<file path="config.mk">
export PLATFORM = ihp-sg13g2
export DESIGN_NAME = dly_multi
export DESIGN_NICKNAME = d
export VERILOG_FILES = /design/src/rtl/dly_multi.sv
export SDC_FILE = /design/constraint.sdc
export NUM_CORES = 1
export LEC_CHECK = 0
export ABC_AREA = 1
export BUFFER_PORTS_ARGS = -buffer_cell sg13g2_buf_2
export CORE_MARGIN = 24
export CORE_UTILIZATION = 23
export DETAILED_ROUTE_END_ITERATION = 16
export PLACE_DENSITY_LB_ADDON = 0.05
export SLEW_MARGIN = 20
export SYNTH_ARGS = -nofsm -noshare
export SYNTH_HDL_FRONTEND = slang
export SYNTH_SLANG_ARGS = --single-unit
</file>
<file path="constraint.sdc">
create_clock -name clk -period 1.6 [get_ports clk]
set_input_delay 0 -clock clk [delete_from_list [all_inputs] [get_ports clk]]
set_output_delay 0 -clock clk [all_outputs]
set_load 0.02 [all_outputs]
</file>
<file path="src/rtl/dly_multi.sv">
// Multi-channel programmable delay: each channel counts ticks from a trigger on
// in[i] and emits a one-cycle out[i] pulse once the count reaches its delay register.
module dly_multi #(
  parameter int NCH    = 4,
  parameter int W      = 8,
  parameter int EDGE   = 1,
  parameter int RETRIG = 0,
  parameter int DLY0   = 5,
  localparam int LW    = (NCH > 1) ? $clog2(NCH) : 1
) (
  input  logic           clk,
  input  logic           reset,
  input  logic [NCH-1:0] in,
  input  logic [NCH-1:0] abort,
  input  logic           ld,
  input  logic [LW-1:0]  ld_ch,
  input  logic [W-1:0]   ld_val,
  output logic [NCH-1:0] active,
  output logic [NCH-1:0] out,
  output logic           busy
);

  logic [1:0]     init;
  logic [NCH-1:0] cnt_nz;

  // Triggers stay blocked until init has filled with ones, two edges after reset.
  always_ff @(posedge clk or posedge reset) begin
    if (reset) init <= 2'b00;
    else       init <= {init[0], 1'b1};
  end

  for (genvar i = 0; i < NCH; i++) begin : g_ch
    logic [W-1:0] cnt;
    logic [W-1:0] dly;
    logic         in_q;
    logic         nz;
    logic         hit;
    logic         trig;

    assign nz   = (cnt != '0);
    assign hit  = (EDGE != 0) ? (in[i] & ~in_q) : in[i];
    assign trig = hit & (init == 2'b11) & (dly != '0);

    // Compare with >= so a delay lowered below the running count still fires.
    assign out[i]    = nz & (cnt >= dly);
    assign active[i] = nz & ~out[i];
    assign cnt_nz[i] = nz;

    always_ff @(posedge clk or posedge reset) begin
      if (reset) begin
        cnt  <= '0;
        dly  <= W'(DLY0);
        in_q <= 1'b0;
      end else begin
        in_q <= in[i];
        if (ld && (ld_ch == LW'(i))) dly <= ld_val;
        if (abort[i] || out[i])               cnt <= '0;
        else if (trig && (!nz || RETRIG != 0)) cnt <= W'(1);
        else if (nz)                          cnt <= cnt + W'(1);
      end
    end
  end

  assign busy = |cnt_nz;

endmodule

</file>
## Yosys cells after proc, flatten, opt, wreduce, memory -nomap -nowiden

Cells that the tools add are included.

- Add/sub/neg operators: 4
- $mul: 0
- Div/mod/pow operators: 0
- Magnitude comparators: 4
- Equal/unequal tests: 4
- Shift-type cells: 0
- Mux-type cells: 12
- Bitwise operators: 28
- Reductions and logical operators: 30

Operator list:

| kind | number |
|---|---|
| two-way mux 8 bit | 12 |
| nonzero test 8 bit | 8 |
| adder 8 x 1 -> 8 bit (second input constant) | 4 |
| greater-or-equal comparator 8 bit | 4 |
| bitwise AND 1 bit | 20 |
| nonzero test 3 bit | 4 |
| logical AND 1 bit | 8 |
| NOT 1 bit | 8 |
| equality test 2 bit (second input constant) | 3 |
| zero test 1 bit | 4 |
| logical OR 1 bit | 4 |
| OR reduction 4 bit | 1 |
| equality test 2 x 1 -> 1 bit (second input constant) | 1 |
| zero test 2 bit | 1 |

- Bits in registers: 70
- Latch bits: 0
- RAM bits: 0
- Memory bits (read-only): 0
- Memories kept: 0

## Longest topological paths before layout

Gate-level depths: netlist of run 1.

- Word-level depth: 7
- Depth in mapped cells: 13
- Gate-level depth less buffers: 13

## Worst setup path after synthesis of run 1

OpenSTA, ideal clock, no wires.

- Kind: register to register
- From: register g_ch[3].cnt[1]
- To: register g_ch[3].cnt[7]
- Arrival time: 0.790 ns
- Data required time: 1.476 ns
- Path slack: 0.686 ns
- Stages on the path, launching flop included: 8
- Path buffers: 0
- Period minus slack after synthesis: 0.914 ns
- Path through: dfrbpq_1 > nand2_1 > nor2_2 > nand2_1 > nor2_2 > nand2_1 > o21ai_1 > nor2b_1

- Word-level cells in the longest chain between the ends: 5

RTL lines:

| item | RTL line | source |
|---|---|---|
| start, declared | 33 | `logic [W-1:0] cnt;` |
| start signal, assigned | 59 | `else if (nz) cnt <= cnt + W'(1);` |
| parallel branches: the longest is 5 deep, another holds adder 8 x 1 -> 8 bit | n/a |  |

Parallel ways; which one is timed is not known. The select of a mux whose other input is x is not followed.
A chain may end at the register's enable or synchronous reset.

## Worst setup path in the final report of run 1

- From: register g_ch[1].cnt[4]
- To: output port busy

- Word-level cells in the longest chain between the ends: 2

RTL lines:

| item | RTL line | source |
|---|---|---|
| start, declared | 33 |  |
| start signal, assigned | 59 |  |
| nonzero test 8 bit | 40 | `assign nz = (cnt != '0);` |
| OR reduction 4 bit | 64 | `assign busy = \|cnt_nz;` |
| end, declared | 20 | `output logic busy` |

No other way between the ends.

==> impl_metrics.ini, run 1 <==
[global_routing]
grt_overflow = 0
grt_first_pass_wirelength_mm = 20.7
grtUsageTotal_pct = 3.97
antenna_found_initial = 0
grt_start_max_net_pins = 17
grt_pass1_vias = 3197

[timing]
hold_ws_ps = 13.5
tightest_slew_ps = 260
fmax_ghz = 0.719
finalMaxSlewViolations = 0
drv_fanout = 1
setup-tns-final_ps = 0
fin_crit_ps = 1390
setup_violations = 0
fin_ws_ps = 210
max_slew_margin_pct = 89.6
rsz0062_at_grt = no
hold_viol_final = 0
finalCritPeriodShare_pct = 86.9
skew_ps = 3.67

[critical_path]
endpoint = busy
startpoint = g_ch[1].cnt[4]
crit_required_ps = 1600
r2r_start = g_ch[1].cnt[4]
cp-end-kind = output port
reg2reg_depth = 5
r2r_end = g_ch[1].cnt[3]
critPathLaunchType = flip-flop
path_class = flip-flop to output port
cp.arrival_ps = 1390
r2r_slack_ps = 490
path_max_fanout = 5

[synth]
yosys-top-cells-area = dfrbpq_1, nand2_1, o21ai_1, inv_1, nor2_1
syn_area_um2 = 6500
synth_top_area_share_pct = 52.8
ys_seq_area_share_pct = 52.8
ys_warn_count = 1
synth_cells = 438
synth.avg_cell_area_um2 = 14.8
ys_ff_latch = 70
syn_nets = 459
synthDistinctLibCells = 24
synth_ff_type = dfrbpq_1
yosysTopAreaCell = dfrbpq_1

[clock_network]
cts_tree = done
cts_buffers = 17
root_buffer = buf_8
worstSkewPairLatency_ps = 300
path_clk_slew_ps = 30
cts_max_path_buffers = 2
clock-sinks = 70
cts_setup_buffers = 0
h-tree-depth = 4

[routing]
drc = 0
drt_iter0_markers = 106
wire_per_inst_um = 25.4
detail-route-antenna-nets = 0
drt_wl_total_mm = 13.3
vias = 2942
firstDrtPassIters = 4
post_drt_via_cell_ratio = 5.63

[floorplanning]
start_util_pct = 23.8
die_h_um = 216
fp.coreArea_um2 = 27300
die_w_um = 216
die-area_um2 = 46700
taps = 0
rows = 43
io_pins = 30

[finish]
diodes = 0
fin_area_um2 = 7920
fin_nets = 536
fin_util_pct = 29.0
fill_cells = 1857
drive_above_1_share_pct = 15.7
syn_to_final_growth_pct = 21.9
layoutNonFillerInstCount = 523

[placement]
gp_congestion = 0.477
place_ws_ps = 473
dp_hpwl_mm = 10.3
portBuffers = 29
place_inst = 480
place_area_um2 = 6860

[run_status]
status = finished, violations left
violations = max-fanout violations

[hold_path]
hp-class = input pin to flip-flop

[pwr]
total_power_mw = 5.39
max-vdd-ir-drop_mv = 6.50
powerDensity_nw_per_um2 = 680
power_leakage_nw = 1250

[flow_run]
maxCapViolCount = 0
synthesized netlist by cell type (2+ instances only):
library cell  number
inv_4              3
nor3_1             5
o21ai_1           41
xor2_1             2
buf_1              6
nor3_2             2
nor4_1             7
nand2b_1           7
nor2_2             8
nand3_1            9
nand2_1           80
nor2b_1           13
nand4_1           11
xnor2_1           17
inv_1             67
a21oi_1            6
nand2_2           14
a22oi_1           12
inv_2              7
nor2_1            47
dfrbpq_1          70
nand3b_1           2
placed cells by master, fill, tap and decap left out, types with 2 or more instances in the layout:
cell type,synthesis,layout
inv_4,3,3
nand2_2,14,14
inv_2,7,7
nand2_1,80,80
o21ai_1,41,41
nor4_1,7,7
xor2_1,2,2
nor3_2,2,2
nor3_1,5,5
a21oi_1,6,6
nand3b_1,2,2
nor2_2,8,8
inv_1,67,77
nor2_1,47,47
a22oi_1,12,12
nand4_1,11,11
nor2b_1,13,13
xnor2_1,17,17
dlygate4sd3_1,0,16
dfrbpq_1,70,70
buf_16,0,16
buf_1,6,17
nand2b_1,7,7
buf_2,0,31
nand3_1,9,9
worst max-delay path, cell delays in order, from the launching register on:
cell and delay [ps]:
dfrbpq_1 210, nor4_1 190, nand4_1 230, inv_1 190, nand4_1 150, buf_2 130
how the worst min path moves through the flow:
stage / startpoint / cells after the start / slack [ps] / endpoint
floorplan: in[0] / 0 / 30 / g_ch[0].in_q
global placement: in[0] / 1 / 100 / g_ch[0].in_q
detailed placement: in[0] / 1 / 100 / g_ch[0].in_q
CTS: ld_val[6] / 3 / 2 / g_ch[3].dly[6]
global route: ld_val[6] / 3 / 20 / g_ch[0].dly[6]
finish: ld_val[6] / 3 / 10 / g_ch[0].dly[6]
per-layer routing:
metal	vias up	wire, um	track usage, %
Metal1	1606	-	-
Metal4	0	65	0
Metal2	1319	6980	9.24
Metal5	-	0	0
Metal3	17	6230	6.87
power breakdown:
part | internal (mW) | switching, mW | total (mW)
Sequential | 2.58 | 0.108 | 2.69
Clock | 1.51 | 0.645 | 2.16
Combinational | 0.227 | 0.311 | 0.538
Total | 4.32 | 1.06 | 5.39
state kept, by name, indices dropped and copies added (netlist names):
name,count
g_ch.in_q,4
g_ch.dly,32
g_ch.cnt,32
init,2
kinds of logic after synthesis:
logic type             after synthesis  synth area share, %
buffers and inverters               83                 7.57
AND/OR/NAND/NOR                    205                 26.5
other                                1                0.112
flip-flops                          70                 52.8
XOR/XNOR                            19                 4.24
AO/OA/AOI/OAI                       60                 8.76
cell type report:
| cell class | instances | area, um2 | area share (%) |
|---|---|---|---|
| Clock buffer | 17 | 749 | 9.46 |
| Clock inverter | 10 | 54.4 | 0.687 |
| Inverter | 77 | 448 | 5.66 |
| Multi-Input combinational cell | 284 | 2570 | 32.4 |
| Sequential cell | 70 | 3430 | 43.3 |
| Tie cell | 1 | 7.26 | 0.0916 |
| Timing Repair Buffer | 64 | 666 | 8.40 |
what timing repair did:
item                                   CTS  global route
endpoints found under the hold margin   51             0
hold buffers                            16             0
gates resized for setup                  0             0
Note: power is estimated with default switching activity, not from simulation.
==> run 2, diff against run 1 <==
Settings changed: CORE_UTILIZATION 23 to 49.
==> impl_metrics.ini, run 2 (synthesis results as in run 1) <==
[run_status]
status = finished, violations left
violations = max-fanout violations

[critical_path]
timing.critical_path.mode_cell = nand4_1
crit_chain = nor4_1 > nand4_1 > inv_1 > nand4_1 > buf_2
crit_buf_inv = 2
r2r_slack_ps = 530
crit_required_ps = 1600
critPathLaunchType = flip-flop
cpMaxStageDelayCell = dfrbpq_1
path_max_fanout = 5
cpLargestDelayFamily = simple AND/OR/NAND/NOR gates
cp.arrival_ps = 1340
cp-end-kind = output port
path_class = flip-flop to output port
cp_slowest_stage_delay_ps = 210

[routing]
firstDrtPassIters = 4
wl_metal4_um = 99
vias = 2940
detail-route-antenna-nets = 0
routedLengthmetal2_mm = 5.68
metal3_length_mm = 5.22
drc = 0
wire_per_inst_um = 20.8
drt_wl_total_mm = 11.0
post_drt_via_cell_ratio = 5.56
drt_iter0_markers = 156

[timing]
setup_violations = 0
setup-tns-final_ps = 0
finalMaxSlewViolations = 0
tightest_slew_ps = 228
fmax_ghz = 0.748
rsz0062_at_grt = no
finalCritPeriodShare_pct = 83.6
skew_ps = 3.08
max_slew_margin_pct = 90.9
drv_fanout = 1
hold_viol_final = 0
fin_crit_ps = 1340

[global_routing]
grt_start_max_net_pins = 17
grtUsageTotal_pct = 6.10
grt_pass1_vias = 3147
antenna_found_initial = 0
grt_first_pass_wirelength_mm = 18.3
grt_overflow = 0

[finish]
top_regs = g_ch.cnt: 32 flops, g_ch.dly: 32 flops, g_ch.in_q: 4 flops
final_common_cell = nand2_1
seqCellArea_um2 = 3430
final_cell_mix = nand2_1, inv_1, dfrbpq_1
multiInputGateArea_um2 = 2570
fin_nets = 542
layoutNonFillerInstCount = 529
diodes = 0
drive_above_1_share_pct = 15.3
fill_cells = 659
syn_to_final_growth_pct = 17.9

[clock_network]
cts_setup_buffers = 0
hold_buffers = 22
worstSkewPairLatency_ps = 340
path_clk_slew_ps = 30
ctsResizeCount = 0
h-tree-depth = 4
cts_max_path_buffers = 2
cts_tree = done
clock-sinks = 70
cts_buffers = 17
root_buffer = buf_4

[placement]
gp_congestion = 0.494
portBuffers = 29
place_inst = 480
dp_hpwl_mm = 8.35

[floorplanning]
taps = 0
die_w_um = 163
die-area_um2 = 26600
fp.coreArea_um2 = 12600
io_pins = 30
start_util_pct = 51.7
die_h_um = 163
rows = 29

[pwr]
total_power_mw = 4.48
powerDensity_nw_per_um2 = 584
power_leakage_nw = 353
max-vdd-ir-drop_mv = 13.3

[hold_path]
hp-class = input pin to flip-flop

[flow_run]
maxCapViolCount = 0
-- run 2: layout make-up --
type	instances	area share [%]
repair buffers	70	9.95
multi-input cells	284	33.5
clock buffers	17	5.11
flip-flops and latches	70	44.8
inverters	77	5.85
clock inverters	10	0.710
tie cells	1	0.0947
-- run 2: metal layers --
metal | up-vias | global-route usage, % | part of all wire [%]
Metal5 | - | 0 | 0.23
Metal4 | 2 | 0 | 0.90
Metal3 | 19 | 10.4 | 47
Metal2 | 1303 | 14.4 | 52
Metal1 | 1616 | - | -
-- run 2: metrics by stage --
stage	util [%]	setup WS, ps	cell area [um2]	hold slack [ps]
after floorplan	-	171	6500	32.2
after global placement	54.5	569	6860	99.2
after detailed placement	54.5	537	6860	99.0
after CTS	60.9	246	7660	121
after global routing	60.9	106	7660	111
final	60.9	263	7660	131
-- run 2: final timing paths --
path	start	endpoint	cells after the start
max in group asynchronous	reset	g_ch[0].cnt[7]	5
setup reg to reg	g_ch[0].dly[3]	g_ch[0].cnt[3]	12
setup / recovery	g_ch[2].cnt[6]	busy	5
min in group asynchronous	reset	g_ch[2].in_q	3
hold / removal	in[2]	g_ch[2].in_q	2
hold reg to reg	init[0]	init[1]	0
-- run 2: where the power goes --
part | total (mW) | switching [mW] | internal (mW)
registers | 2.68 | 0.106 | 2.58
logic | 0.531 | 0.297 | 0.234
clock network | 1.26 | 0.490 | 0.772
total | 4.48 | 0.893 | 3.58
==> run 3, diff against run 2 <==
Settings changed: ABC_AREA 1 to 0.
Clock period 1.6 ns to 1.2 ns, I/O delays scaled along.
==> impl_metrics.ini, run 3 <==
[run_status]
status = finished, violations left
violations = max-fanout violations, negative setup slack

[timing]
fin_ws_ps = -143
fin_crit_ps = 1340
setup_violations = 12
hold_viol_final = 0
finalMaxSlewViolations = 0
max_slew_margin_pct = 85.4
finalCritPeriodShare_pct = 112
drv_fanout = 1
fmax_ghz = 0.745
skew_ps = 3.71
setup-tns-final_ps = -894
tightest_slew_ps = 365
rsz0062_at_grt = yes

[synth]
synthDistinctLibCells = 33
ys_warn_count = 1
ys_seq_area_share_pct = 52.9
syn_area_um2 = 6480
synth_cells = 376
ys_ff_latch = 70
synth_ff_type = dfrbpq_1
synth.avg_cell_area_um2 = 17.2
synth_top_area_share_pct = 52.9
yosys-top-cells-area = dfrbpq_1, mux2_1, nor2_1, xnor2_1, inv_1
synth.top_cells.by_count = dfrbpq_1, nor2_1, inv_1, nand2_1, mux2_1
syn_nets = 397
yosysTopAreaCell = dfrbpq_1
synth.most_common_cell = dfrbpq_1

[critical_path]
cp.arrival_ps = 1340
cp-end-kind = output port
path_class = flip-flop to output port
cpMaxStageDelayCell = a221oi_1
r2r_start = g_ch[1].cnt[2]
r2r_slack_ps = -20
timing.critical_path.mode_cell = a221oi_1
r2r_end = g_ch[1].cnt[5]
critPathLaunchType = flip-flop
cp_slowest_stage_delay_ps = 210
crit_buf_inv = 2
reg2reg_depth = 9
path_max_fanout = 2
cpLargestDelayFamily = compound AO/OA/AOI/OAI gates
crit_required_ps = 1200
crit_chain = xnor2_1 > a221oi_1 > a221oi_1 > buf_1 > a221oi_1 > nor4_1 > buf_2

[pwr]
powerDensity_nw_per_um2 = 824
max-vdd-ir-drop_mv = 11.8
power_leakage_nw = 325

[hold_path]
hold_end = g_ch[0].in_q
worstHoldStart = in[0]
worstHoldPathCells = 2
hp-class = input pin to flip-flop

[global_routing]
grt_pass1_vias = 3068
grt_first_pass_wirelength_mm = 19.4
grtUsageTotal_pct = 6.58
antenna_found_initial = 0
grt_overflow = 0
grt_start_max_net_pins = 17

[routing]
metal3_length_mm = 5.21
drt_iter0_markers = 193
detail-route-antenna-nets = 0
drc = 0
routedLengthmetal2_mm = 6.81
wl_metal4_um = 346
drt_wl_total_mm = 12.4
wire_per_inst_um = 24.1
vias = 3083
post_drt_via_cell_ratio = 6.02
firstDrtPassIters = 4

[finish]
fin_util_pct = 66.1
final_common_cell = buf_1
diodes = 0
fin_nets = 525
final_cell_mix = buf_1, dfrbpq_1, inv_1, buf_2, dfrbpq_2
top_regs = g_ch.cnt: 32 flops, g_ch.dly: 32 flops, g_ch.in_q: 4 flops
layoutNonFillerInstCount = 512
syn_to_final_growth_pct = 28.3
drive_above_1_share_pct = 27.9

[clock_network]
cts_max_path_buffers = 2
clock-sinks = 70
worstSkewPairLatency_ps = 340
cts_tree = done
h-tree-depth = 4
root_buffer = buf_4
cts_buffers = 17
path_clk_slew_ps = 30

[placement]
gp_congestion = 0.482
place_ws_ps = 54.0
place_inst = 428
dp_hpwl_mm = 8.65
portBuffers = 29

[floorplanning]
rows = 29
die_h_um = 163
io_pins = 30
die_w_um = 163
start_util_pct = 51.6
taps = 0
fp.coreArea_um2 = 12600
die-area_um2 = 26600

[flow_run]
maxCapViolCount = 0
## run 3: changes by cell type in the layout (fill, tap and decap cells not counted), sizes merged, moves of 10 or more
cell    previous run  this run
nor4               7        17
mux2               0        22
inv               87        45
a221oi             0        10
nor2              55        43
a21oi              6        20
buf               65       112
and2               0        10
o21ai             41        20
nand2             94        24
## run 3: worst max-delay path by stage
stage | from | end | slack (ps) | cells after the start
after floorplan | g_ch[2].cnt[1] | g_ch[2].cnt[4] | 160 | 7
after global placement | g_ch[2].cnt[3] | g_ch[2].cnt[4] | 80 | 6
after detailed placement | g_ch[2].cnt[3] | g_ch[2].cnt[2] | 50 | 6
after CTS | g_ch[3].cnt[7] | out[3] | -100 | 7
after global routing | g_ch[3].cnt[7] | out[3] | -260 | 7
final | g_ch[1].cnt[2] | active[1] | -140 | 7
## run 3: worst register-to-register path, stage by stage (launching register included)
cell and delay, ps:
dfrbpq_2 200, xnor2_1 90, a221oi_1 50, a221oi_1 210, buf_1 130, buf_1 80, nor3_2 40, or2_1 160
buf_2 110, nor2_2 40
## run 3: layout make-up
class	instances	area (um2)
multi-input cells	264	2990
flip-flops and latches	70	3480
tie cells	1	7.26
clock buffers	17	392
inverters	35	203
repair buffers	115	1190
clock inverters	10	54.4
fillers	616	4260
## run 3: metrics by stage
step	area, um2	hold slack, ps	power [mW]
after floorplan	6480	32.2	4.48
final	8320	131	6.85
after global placement	6910	96.0	4.79
after CTS	8090	119	6.74
after global routing	8320	105	7.15
after detailed placement	6910	100	4.81
## run 3: cell families after synthesis
family	share of synthesized area (%)
xor+xnor	5.37
mux	6.16
flops	52.9
compound gates	9.82
other cells	0.112
simple gates	21.7
buf+inv	3.89
## run 3: power by group
group	total (mW)	internal [mW]	switching, mW
registers	3.75	3.56	0.194
logic	1.43	0.735	0.694
clock network	1.67	1.03	0.641
total	6.85	5.32	1.53
## run 3: timing repair
action | CTS | global route
setup buffers | 31 | 19
setup endpoints to repair | 9 | 39
endpoints found under the hold margin | 60 | 0
pin swaps | 23 | 23
gates resized for setup | 48 | 38
hold buffers | 20 | 0
## run 3: layer usage
metal	track usage [%]	part of all wire (%)	vias to the layer above
Metal5	0	0	-
Metal4	0.291	2.8	0
Metal3	9.90	42	77
Metal2	17.0	55	1387
Metal1	-	-	1619
